--- config.mk ---
export PLATFORM = ihp-sg13g2
export DESIGN_NAME = if_fetch_unit
export DESIGN_NICKNAME = d
export VERILOG_FILES = /design/src/rtl/if_fetch_unit.sv
export SDC_FILE = /design/constraint.sdc
export NUM_CORES = 1
export LEC_CHECK = 0
export ABC_AREA = 1
export BUFFER_PORTS_ARGS = -buffer_cell sg13g2_buf_2
export CAP_MARGIN = 20
export CORE_UTILIZATION = 60
export DETAILED_ROUTE_END_ITERATION = 8
export PLACE_DENSITY_LB_ADDON = 0.05
export REMOVE_ABC_BUFFERS = 1
export SLEW_MARGIN = 5
export SYNTH_ARGS = -nofsm -noshare
export SYNTH_HDL_FRONTEND = slang
export SYNTH_SLANG_ARGS = --single-unit
export TNS_END_PERCENT = 10
--- constraint.sdc ---
create_clock -name clk -period 5.6 [get_ports clk]
set_input_delay 0.28 -clock clk [delete_from_list [all_inputs] [get_ports clk]]
set_output_delay 0.28 -clock clk [all_outputs]
set_load 0.01 [all_outputs]
--- src/rtl/if_fetch_unit.sv ---
// Instruction fetch: sequential PC generation, one request in flight, DEPTH-entry {pc, inst} buffer.
// Redirects flush the buffer; a stale in-flight response is dropped via the discard flag.
module if_fetch_unit #(
   parameter logic [31:0] RESET_PC = 32'h0000_0000,
   parameter int          DEPTH    = 4
) (
   input  logic        clk,
   input  logic        reset,
   output logic        imem_req_valid,
   input  logic        imem_req_ready,
   output logic [31:0] imem_req_addr,
   input  logic        imem_rsp_valid,
   input  logic [31:0] imem_rsp_data,
   input  logic        redirect_valid,
   input  logic [31:0] redirect_pc,
   output logic        inst_valid,
   input  logic        inst_ready,
   output logic [31:0] inst_data,
   output logic [31:0] inst_pc
);

   localparam int AW = (DEPTH > 1) ? $clog2(DEPTH) : 1;
   localparam int CW = AW + 1;

   logic [31:0]   fetch_pc;
   logic [31:0]   req_pc;
   logic          outstanding;
   logic          discard;
   logic [31:0]   fifo_pc   [DEPTH];
   logic [31:0]   fifo_data [DEPTH];
   logic [AW-1:0] wr_ptr;
   logic [AW-1:0] rd_ptr;
   logic [CW-1:0] count;

   logic [CW-1:0] slots;
   logic          req_fire;
   logic          rsp_fire;
   logic          push;
   logic          pop;
   logic [31:0]   redirect_target;

   // Buffer slots reserved by the in-flight request keep a push from ever hitting a full FIFO.
   assign slots           = count + CW'(outstanding);
   assign imem_req_valid  = reset && (!outstanding || imem_rsp_valid) && (slots < CW'(DEPTH));
   assign imem_req_addr   = fetch_pc;
   assign req_fire        = imem_req_valid && imem_req_ready;
   assign rsp_fire        = imem_rsp_valid && outstanding;
   assign push            = rsp_fire && !discard && !redirect_valid;
   assign inst_valid      = (count != '0);
   assign pop             = inst_valid && inst_ready && !redirect_valid;
   assign redirect_target = redirect_pc & 32'hFFFF_FFFC;

   assign inst_pc   = inst_valid ? fifo_pc[rd_ptr]   : 32'h0;
   assign inst_data = inst_valid ? fifo_data[rd_ptr] : 32'h0;

   always_ff @(posedge clk or negedge reset) begin
      if (!reset) begin
         fetch_pc    <= RESET_PC;
         req_pc      <= RESET_PC;
         outstanding <= 1'b0;
         discard     <= 1'b0;
      end else begin
         if (redirect_valid)
            fetch_pc <= redirect_target;
         else if (req_fire)
            fetch_pc <= fetch_pc + 32'd4;

         if (req_fire)
            req_pc <= fetch_pc;

         if (req_fire)
            outstanding <= 1'b1;
         else if (rsp_fire)
            outstanding <= 1'b0;

         // A request left unanswered by the redirect cycle belongs to the old path.
         if (redirect_valid)
            discard <= req_fire || (outstanding && !imem_rsp_valid);
         else if (rsp_fire && discard)
            discard <= 1'b0;
      end
   end

   always_ff @(posedge clk or negedge reset) begin
      if (!reset) begin
         wr_ptr <= '0;
         rd_ptr <= '0;
         count  <= '0;
      end else if (redirect_valid) begin
         wr_ptr <= '0;
         rd_ptr <= '0;
         count  <= '0;
      end else begin
         if (push)
            wr_ptr <= wr_ptr + AW'(1);
         if (pop)
            rd_ptr <= rd_ptr + AW'(1);
         case ({push, pop})
            2'b10:   count <= count + CW'(1);
            2'b01:   count <= count - CW'(1);
            default: count <= count;
         endcase
      end
   end

   always_ff @(posedge clk) begin
      if (push) begin
         fifo_pc[wr_ptr]   <= req_pc;
         fifo_data[wr_ptr] <= imem_rsp_data;
      end
   end

endmodule

==> flow_summary.toml, run 1 <==
[cells_and_area]
nets = 2305
syn_to_final_growth_pct = 20.8
fin_area_mm2 = 0.0327
drive_gt1_share_pct = 9.67
register_area_mm2 = 0.0155
nFillCells = 2050
multi_input_area_mm2 = 0.00966
insertedDiodeCount = 0

[pwr]
power_frac_seq_pct = 58.3
p_per_area_mw_per_mm2 = 206
p_clk_share_pct = 26.7
power_mw = 6.73
peakVddDrop_mv = 6.92
leakage_nw = 891
combPwrFrac_pct = 15.0
p_switching_mw = 1.37
swShare_pct = 20.4
intPower_mw = 5.35

[timing]
clock.fmax_mhz = 309
worstMarginPinSlew_ps = 516
setup_viol = 0
final.setup_skew_ps = 8.37
period_minus_slack_ps = 3240
setup_tns_ps = 0
finalCritPeriodShare_pct = 57.8
hold_viol = 0
slew_headroom_pct = 79.4
finalWorstSetupSlack_ps = 2360
rsz0062_at_grt = "false"
drv_fanout = 0
drv_slew = 0

[global_routing]
grt_max_degree = 9
grt_pass1_vias = 12700
overflow = 0
grt_use_total_pct = 10.8
grt_antenna_before_repair = 0
grt_pass1_wl_mm = 80.9

[floorplan]
io-pin-count = 168
rows = 55
die_w_um = 247
dieArea_mm2 = 0.0612
nWellTaps = 0
die_h_um = 247
start_util_pct = 61.5
core_region_area_mm2 = 0.0440

[clock_network]
root_buffer = "buf_8"
cts_resized = 0
numCtsBuffers = 49
path_clk_slew_ps = 20
cts_tree = "done"
cts_setup_buffers = 0
cts_max_path_buffers = 3
holdBufCountCts = 0
h-tree-depth = 3
clock_latency_ps = 310
cts.sinks = 317

[placement]
gp_congestion = 0.578
post-place-ws_ps = 2480
dpl_cell_area_mm2 = 0.0306
place_hpwl_mm = 39.0
io_buffers = 161

[setup_path]
required_ps = 5790
slowest_delay_ps = 320
cp_max_fo = 6
arrival_ps = 3420
cp_cell_sequence = "nand3_1 -> nor3_2 -> nand4_1 -> nor3_2 -> nand4_1 -> nor3_2 -> nand4_1 -> nor3_2 -> nand4_1 -> nor3_2 -> nand3_1 -> nand2_1 -> nand3_1 -> nand2_1"
worst_path_max_delay_cell = "nand4_1"
crit_top_cell = "nor3_2"
critPathKind = "flip-flop to flip-flop"
startpoint_type = "flip-flop"
crit_path_end_kind = "flip-flop"
r2r_cells = 14

[yosys]
yosysTopAreaCell = "dfrbpq_1"
synth_top_cells_by_count = "o21ai_1, nand2_1, dfrbpq_1"
yosysMostFrequentCell = "o21ai_1"
yosysUniqueCellTypes = 24
synth_cells = 1726
synth_area_mm2 = 0.0271
seq_area_frac_synth_pct = 57.4
synth_ff_type = "dfrbpq_1"
yosysWarnings = 1
synthTopCellsByArea = "dfrbpq_1, o21ai_1, nand2_1"
ys_ff_latch = 317
synth.avg_cell_area_um2 = 15.7
synth_top_area_share_pct = 57.4

[drt]
vias = 12500
metal2Wirelength_mm = 27.5
wl_mm = 50.9
metal3WireLength_mm = 22.2
dr_wl_metal4_mm = 1.15
postRouteAntennaNets = 0
drc = 0
first_iter_violations = 592
vias_per_cell = 5.60
wire_per_inst_um = 22.8
drt_pass1_iterations = 5

[flow_run]
cap_violations = 0

[status]
status = "complete, no violations"

[worst_hold_path]
holdPathStages = 3
hp-class = "input pin to flip-flop"
## sequential cells by signal, indices dropped and copies added, names as in the netlist
register and count:
fifo_pc 120, imem_req_addr 30, rd_ptr 2, outstanding 1
fifo_data 128, req_pc 30, discard 1, count 3
wr_ptr 2
## power by group through the flow
stage | clock [mW] | combinational [mW] | sequential (mW)
2_1_floorplan | 0 | 0.687 | 3.90
3_3_place_gp | 0 | 0.967 | 3.93
3_5_place_dp | 0 | 0.999 | 3.95
4_1_cts | 1.81 | 1.01 | 3.92
5_1_grt | 1.89 | 1.14 | 3.96
6_report | 1.80 | 1.01 | 3.92
## cell type report
type | count | area share [%]
Inverter | 163 | 2.71
Tie cell | 252 | 5.59
Multi-Input combinational cell | 1115 | 29.6
Clock buffer | 50 | 6.27
Timing Repair Buffer | 337 | 8.37
Sequential cell | 317 | 47.5
## critical path, delay by kind of cell, from the launching register on
family        cells  cell delay [ps]
flops             1              230
simple gates     14             2870
## cells in the final DEF, fill, tap and decap left out, drive strengths merged, types with 10 or more instances in the layout
cell / count
a22oi: 23
inv: 163
nor3: 10
nand2b: 130
a21oi: 137
o21ai: 358
nand2: 324
tiehi: 248
buf: 387
dfrbpq: 317
nand3: 86
nor2: 22
## through the flow
stage	hold slack (ps)	utilization, %	instances
5_1_grt	132	74.3	2234
3_3_place_gp	275	69.6	2184
3_5_place_dp	279	69.6	2184
4_1_cts	134	74.3	2234
2_1_floorplan	262	-	1847
6_report	159	74.3	2234
## worst paths after layout
check | start | endpoint | slack, ps
min | redirect_pc[3] | imem_req_addr[3] | 160
min reg2reg | fifo_data[1][3] | fifo_data[1][3] | 280
min in group asynchronous | reset | imem_req_addr[27] | 220
max | imem_req_addr[2] | imem_req_addr[31] | 2360
max in group asynchronous | reset | req_pc[7] | 4560
max reg2reg | imem_req_addr[2] | imem_req_addr[31] | 2360
## layer usage
| metal | vias up | GRT usage [%] | part of all wire, % |
|---|---|---|---|
| Metal2 | 5605 | 27.4 | 54 |
| Metal1 | 6682 | - | - |
| Metal5 | - | 0 | 0 |
| Metal3 | 220 | 16.9 | 44 |
| Metal4 | 0 | 0.128 | 2.3 |
## cell families after synthesis
group | share of synthesized area, %
AND/OR/NAND/NOR | 17.5
AO/OA/AOI/OAI | 17.6
flip-flops | 57.4
buffers and inverters | 6.85
XOR/XNOR | 0.536
multiplexers | 0.134
other | 0.0536
Note: power is estimated with default switching activity, not from simulation.
==> run 2: changes to the inputs <==
Settings changed: CORE_UTILIZATION 60 to 53.
Clock period 5.6 ns to 2.7 ns, I/O delays scaled along.
==> run 2 against run 1 <==
Via count increased by 0.15%. Critical path type unchanged. Non-clock buffer count is 30 higher. Clock-buffer cell count unchanged. Clock skew decreased by 2.0 ps. Critical path depth rose by 2. Register-to-register slack got worse by 2200 ps. Die area rose by 11%. Sequential share of layout area fell by 0.48 points. Cell count is 1.3% higher. Utilization shrank 8.7 points. First-iteration DRC count fell by 14%. Largest cell class unchanged. Sequential power increased by 110%.
==> flow_summary.toml, run 2 (synthesized netlist as in run 1, its figures left out) <==
[global_routing]
overflow = 0
grt_pass1_wl_mm = 82.9
grt_max_degree = 9
grt_use_total_pct = 9.98
grt_pass1_vias = 13000
grt_antenna_before_repair = 0

[placement]
place_hpwl_mm = 40.5
numPlacedInstances = 2208
io_buffers = 161
gp_congestion = 0.587
dpl_cell_area_mm2 = 0.0309

[floorplan]
dieArea_mm2 = 0.0681
io-pin-count = 168
die_h_um = 261
rows = 59
nWellTaps = 0
start_util_pct = 53.8
core_region_area_mm2 = 0.0503
die_w_um = 261

[setup_path]
crit_top_cell = "nor3_2"
slowest_delay_ps = 230
arrival_ps = 2670
crit_path_end_kind = "flip-flop"
cp_max_fo = 6
required_ps = 2880
worst_path_max_delay_cell = "dfrbpq_1"
startpoint_type = "flip-flop"
critPathKind = "flip-flop to flip-flop"
cp_cell_sequence = "nand3_1 -> nor3_2 -> nand4_1 -> nor3_2 -> nand4_1 -> nor3_2 -> nand4_1 -> buf_2 -> nor3_2 -> nand4_1 -> buf_2 -> nor3_2 -> nand3_1 -> nand2_1 -> nand3_1 -> nand2_1"

[drt]
top_layer = "Metal4"
metal2Wirelength_mm = 27.6
wl_mm = 52.5
wire_per_inst_um = 23.2
vias = 12500
metal3WireLength_mm = 24.1
dr_wl_metal4_um = 779
drt_pass1_iterations = 4
vias_per_cell = 5.53
drc = 0
first_iter_violations = 512
postRouteAntennaNets = 0

[flow_run]
cap_violations = 0

[cells_and_area]
fin_util_pct = 65.6
register_area_mm2 = 0.0155
nets = 2335
multi_input_area_mm2 = 0.00966
final_common_cell = "o21ai_1"
largest_reg_flops = 128
top_regs = "fifo_data x128, fifo_pc x120"
most-common-layout-cells = "o21ai_1, nand2_1, dfrbpq_1, tiehi, buf_2"
fin_area_mm2 = 0.0330
stdcell_count = 2264
top_register = "fifo_data"
drive_gt1_share_pct = 10.6
syn_to_final_growth_pct = 22.1
insertedDiodeCount = 0
nFillCells = 2585

[timing]
hold_viol = 0
period_minus_slack_ps = 2490
slew_headroom_pct = 65.3
hold_ws_ps = 27.1
drv_slew = 0
finalCritPeriodShare_pct = 92.1
worstMarginPinSlew_ps = 870
final.setup_skew_ps = 6.35
rsz0062_at_grt = "false"
drv_fanout = 0
setup_viol = 0
clock.fmax_mhz = 402

[clock_network]
cts_tree = "done"
h-tree-depth = 3
clock_latency_ps = 300
cts_max_path_buffers = 3
root_buffer = "buf_8"
path_clk_slew_ps = 30
cts_resized = 0
cts.sinks = 317
numCtsBuffers = 49

[pwr]
swShare_pct = 20.4
p_switching_mw = 2.85
p_per_area_mw_per_mm2 = 423
power_frac_seq_pct = 58.2
p_clk_share_pct = 26.7
leakage_nw = 1250
peakVddDrop_mv = 10.2
intPower_mw = 11.1
combPwrFrac_pct = 15.1

[status]
status = "complete, no violations"

[worst_hold_path]
hp-class = "input pin to flip-flop"
-- run 2: worst paths after layout --
check                           cells after the start           endpoint        startpoint  slack [ps]
worst min-delay path                                3   imem_req_addr[7]    redirect_pc[7]          30
worst max register to register                     16  imem_req_addr[31]  imem_req_addr[2]         210
worst max-delay path                               16  imem_req_addr[31]  imem_req_addr[2]         210
max in group asynchronous                           5  imem_req_addr[10]             reset        1630
worst min register to register                      2   fifo_data[1][23]  fifo_data[1][23]         280
min in group asynchronous                           1         req_pc[25]             reset          90
-- run 2: repair_timing --
action | CTS | global route
setup buffers | 0 | 4
hold buffers | 2 | 0
endpoints found under the hold margin | 2 | 0
setup endpoints to repair | 0 | 6
-- run 2: critical path: cells and delay by family (launching register included) --
family,cells,cell delay [ps]
simple gates,14,1880
buf+inv,2,260
flops,1,230
-- run 2: per-stage QoR --
stage | setup TNS [ps] | setup WS [ps] | power, mW
after floorplan | -287380 | -1430 | 9.52
after global placement | 0 | 253 | 10.2
after detailed placement | 0 | 118 | 10.3
after CTS | 0 | 104 | 14.0
after global routing | 0 | 25.9 | 14.5
final | 0 | 212 | 14.0
-- run 2: area by class of cell --
| class | count | share of cell area [%] |
|---|---|---|
| clock buffers | 50 | 6.21 |
| inverters | 163 | 2.69 |
| multi-input cells | 1115 | 29.3 |
| flip-flops and latches | 317 | 47.0 |
| tie cells | 252 | 5.54 |
| repair buffers | 367 | 9.30 |
-- run 2: power groups by stage --
stage / sequential [mW] / clock, mW / combinational [mW]
3_3_place_gp: 8.16 / 0 / 2.05
6_report: 8.13 / 3.74 / 2.10
2_1_floorplan: 8.10 / 0 / 1.42
3_5_place_dp: 8.18 / 0 / 2.10
4_1_cts: 8.14 / 3.77 / 2.12
5_1_grt: 8.21 / 3.93 / 2.39
-- run 2: routing by layer --
layer | GRT usage, % | vias up
Metal4 | 0 | 0
Metal2 | 23.8 | 5640
Metal1 | - | 6740
Metal3 | 16.8 | 146
Metal5 | 0 | -
==> run 3: changes to the inputs <==
Settings changed: CTS_CLUSTER_SIZE from default to 4, REMOVE_ABC_BUFFERS 1 to default.
==> run 3 against run 2 <==
The run now ends with fanout limit unresolved. Utilization is 6.5 points higher. Routed wire length rose by 0.46%. Sequential share of layout area fell by 4.3 points. Die area unchanged. Combinational power up 2%. Hold slack gained 35 ps. Clock power up 88%. Power up 24%. Non-clock buffer count increased by 61. Clock-buffer cell count rose by 47. Critical endpoint unchanged. Largest cell class unchanged. Largest power group unchanged. Highest routed layer is now Metal5.
==> flow_summary.toml, run 3 (synthesized netlist as in run 1, its figures left out) <==
[setup_path]
reg2reg_slack_ps = 250
worst_path_max_delay_cell = "dfrbpq_1"
r2r_cells = 15
startpoint_type = "flip-flop"
slowest_delay_ps = 210
path_delay_family = "simple AND/OR/NAND/NOR gates"
r2r-end = "imem_req_addr[31]"
reg2reg_from = "imem_req_addr[4]"
crit_top_cell = "nor3_2"
critical_path_buf_inv_count = 1
cp_cell_sequence = "nand3_1 -> nor3_2 -> nand4_1 -> nor3_2 -> nand4_1 -> nor3_2 -> nand4_1 -> nor3_2 -> nand4_1 -> buf_2 -> nor3_2 -> nand3_1 -> nand2_1 -> nand3_1 -> nand2_1"
cp.depth = 15
required_ps = 2970
crit_path_end_kind = "flip-flop"
startpoint = "imem_req_addr[4]"
crit_end = "imem_req_addr[31]"
arrival_ps = 2720
cp_max_fo = 6
critPathKind = "flip-flop to flip-flop"

[global_routing]
grt_pass1_vias = 13500
grt_max_degree = 17
grt_antenna_before_repair = 0
grt_use_total_pct = 10.0
grt_pass1_wl_mm = 83.9
overflow = 0

[drt]
wire_per_inst_um = 22.2
vias_per_cell = 5.45
postRouteAntennaNets = 0
drt_pass1_iterations = 4
vias = 12900
first_iter_violations = 566
wl_mm = 52.7
drc = 0

[pwr]
leakage_nw = 1150
p_clk_share_pct = 40.6
p_per_area_mw_per_mm2 = 477
intPower_mw = 13.9
combPwrFrac_pct = 12.4
p_switching_mw = 3.39
swShare_pct = 19.6
peakVddDrop_mv = 8.37
power_frac_seq_pct = 47.0

[status]
status = "finished with violations"
failed_checks = "fanout limit"

[worst_hold_path]
holdCritStartpoint = "redirect_valid"
hp-class = "input pin to flip-flop"

[cells_and_area]
top_register = "fifo_data"
nFillCells = 2294
final_common_cell = "o21ai_1"
most-common-layout-cells = "o21ai_1, nand2_1, dfrbpq_1, tiehi, buf_1"
syn_to_final_growth_pct = 34.2
nets = 2444
multi_input_area_mm2 = 0.00966
insertedDiodeCount = 0
drive_gt1_share_pct = 11.5
largest_reg_flops = 128
top_regs = "fifo_data x128, fifo_pc x120"
register_area_mm2 = 0.0155

[clock_network]
cts_max_path_buffers = 3
cts.sinks = 317
cts_tree = "done"
root_buffer = "buf_8"
numCtsBuffers = 97
cts_resized = 0
h-tree-depth = 4
path_clk_slew_ps = 20
clock_latency_ps = 390

[floorplan]
nWellTaps = 0
start_util_pct = 53.8
die_h_um = 261
rows = 59
core_region_area_mm2 = 0.0503
io-pin-count = 168
die_w_um = 261
dieArea_mm2 = 0.0681

[flow_run]
cap_violations = 0

[timing]
drv_slew = 0
setup_tns_ps = 0
rsz0062_at_grt = "false"
final.setup_skew_ps = 6.44
clock.fmax_mhz = 408
setup_viol = 0
period_minus_slack_ps = 2450
finalCritPeriodShare_pct = 90.7
finalWorstSetupSlack_ps = 250
worstMarginPinSlew_ps = 508
drv_fanout = 1
slew_headroom_pct = 79.7
hold_viol = 0

[placement]
io_buffers = 161
gp_congestion = 0.545
place_hpwl_mm = 38.3
post-place-ws_ps = 141
[run 3: cell types whose count changed in the layout (fill, tap and decap cells not counted), sizes merged]
| cell | previous run | this run |
|---|---|---|
| dlygate4sd3 | 2 | 65 |
| buf | 415 | 460 |
| inv | 163 | 165 |
[run 3: power groups by stage]
stage               registers, mW  logic, mW  clock network (mW)
floorplan                    8.07       1.42                   0
global placement             8.17       2.02                   0
detailed placement           8.19       2.07                   0
CTS                          8.15       2.15                7.07
global route                 8.23       2.42                7.28
finish                       8.15       2.15                7.02
[run 3: worst min-delay path by stage]
stage                            endpoint  slack [ps]  cells past startpoint
after floorplan                  count[0]         230                      0
after global placement          rd_ptr[1]         270                      1
after detailed placement  fifo_data[0][4]         280                      2
after CTS                       wr_ptr[0]          30                      3
after global routing            wr_ptr[0]          40                      3
final                           wr_ptr[0]          60                      3
[run 3: metal layers]
layer / vias to the layer above / global-route usage [%] / routed length, µm
Metal5: - / 0 / 2
Metal2: 5808 / 23.9 / 27500
Metal4: 2 / 0.0380 / 781
Metal3: 139 / 16.9 / 24400
Metal1: 6987 / - / -
[run 3: worst min-delay path, stage by stage]
cell and delay (ps):
buf_2 70, nor2_1 80, mux2_1 130
[run 3: cell type report]
class / instances / area share, %
Clock inverter: 2 / 0.0350
Clock buffer: 97 / 12.1
Timing Repair Buffer: 428 / 11.1
Tie cell: 252 / 5.04
Inverter: 163 / 2.44
Sequential cell: 317 / 42.8
Multi-Input combinational cell: 1115 / 26.6
[run 3: per-stage QoR]
| step | total power [mW] | hold WS, ps | cell area [µm²] | std cells | util, % |
|---|---|---|---|---|---|
| floorplan | 9.49 | 232 | 28900 | 1976 | - |
| global placement | 10.2 | 272 | 30800 | 2204 | 61.2 |
| detailed placement | 10.3 | 279 | 30800 | 2204 | 61.2 |
| CTS | 17.4 | 32.1 | 36300 | 2368 | 72.1 |
| global route | 17.9 | 40.8 | 36300 | 2374 | 72.2 |
| finish | 17.3 | 62.5 | 36300 | 2374 | 72.2 |
[run 3: what timing repair did]
action | CTS | global route
hold buffers | 65 | 0
setup endpoints to repair | 0 | 6
setup buffers | 0 | 6
endpoints found under the hold margin | 161 | 0
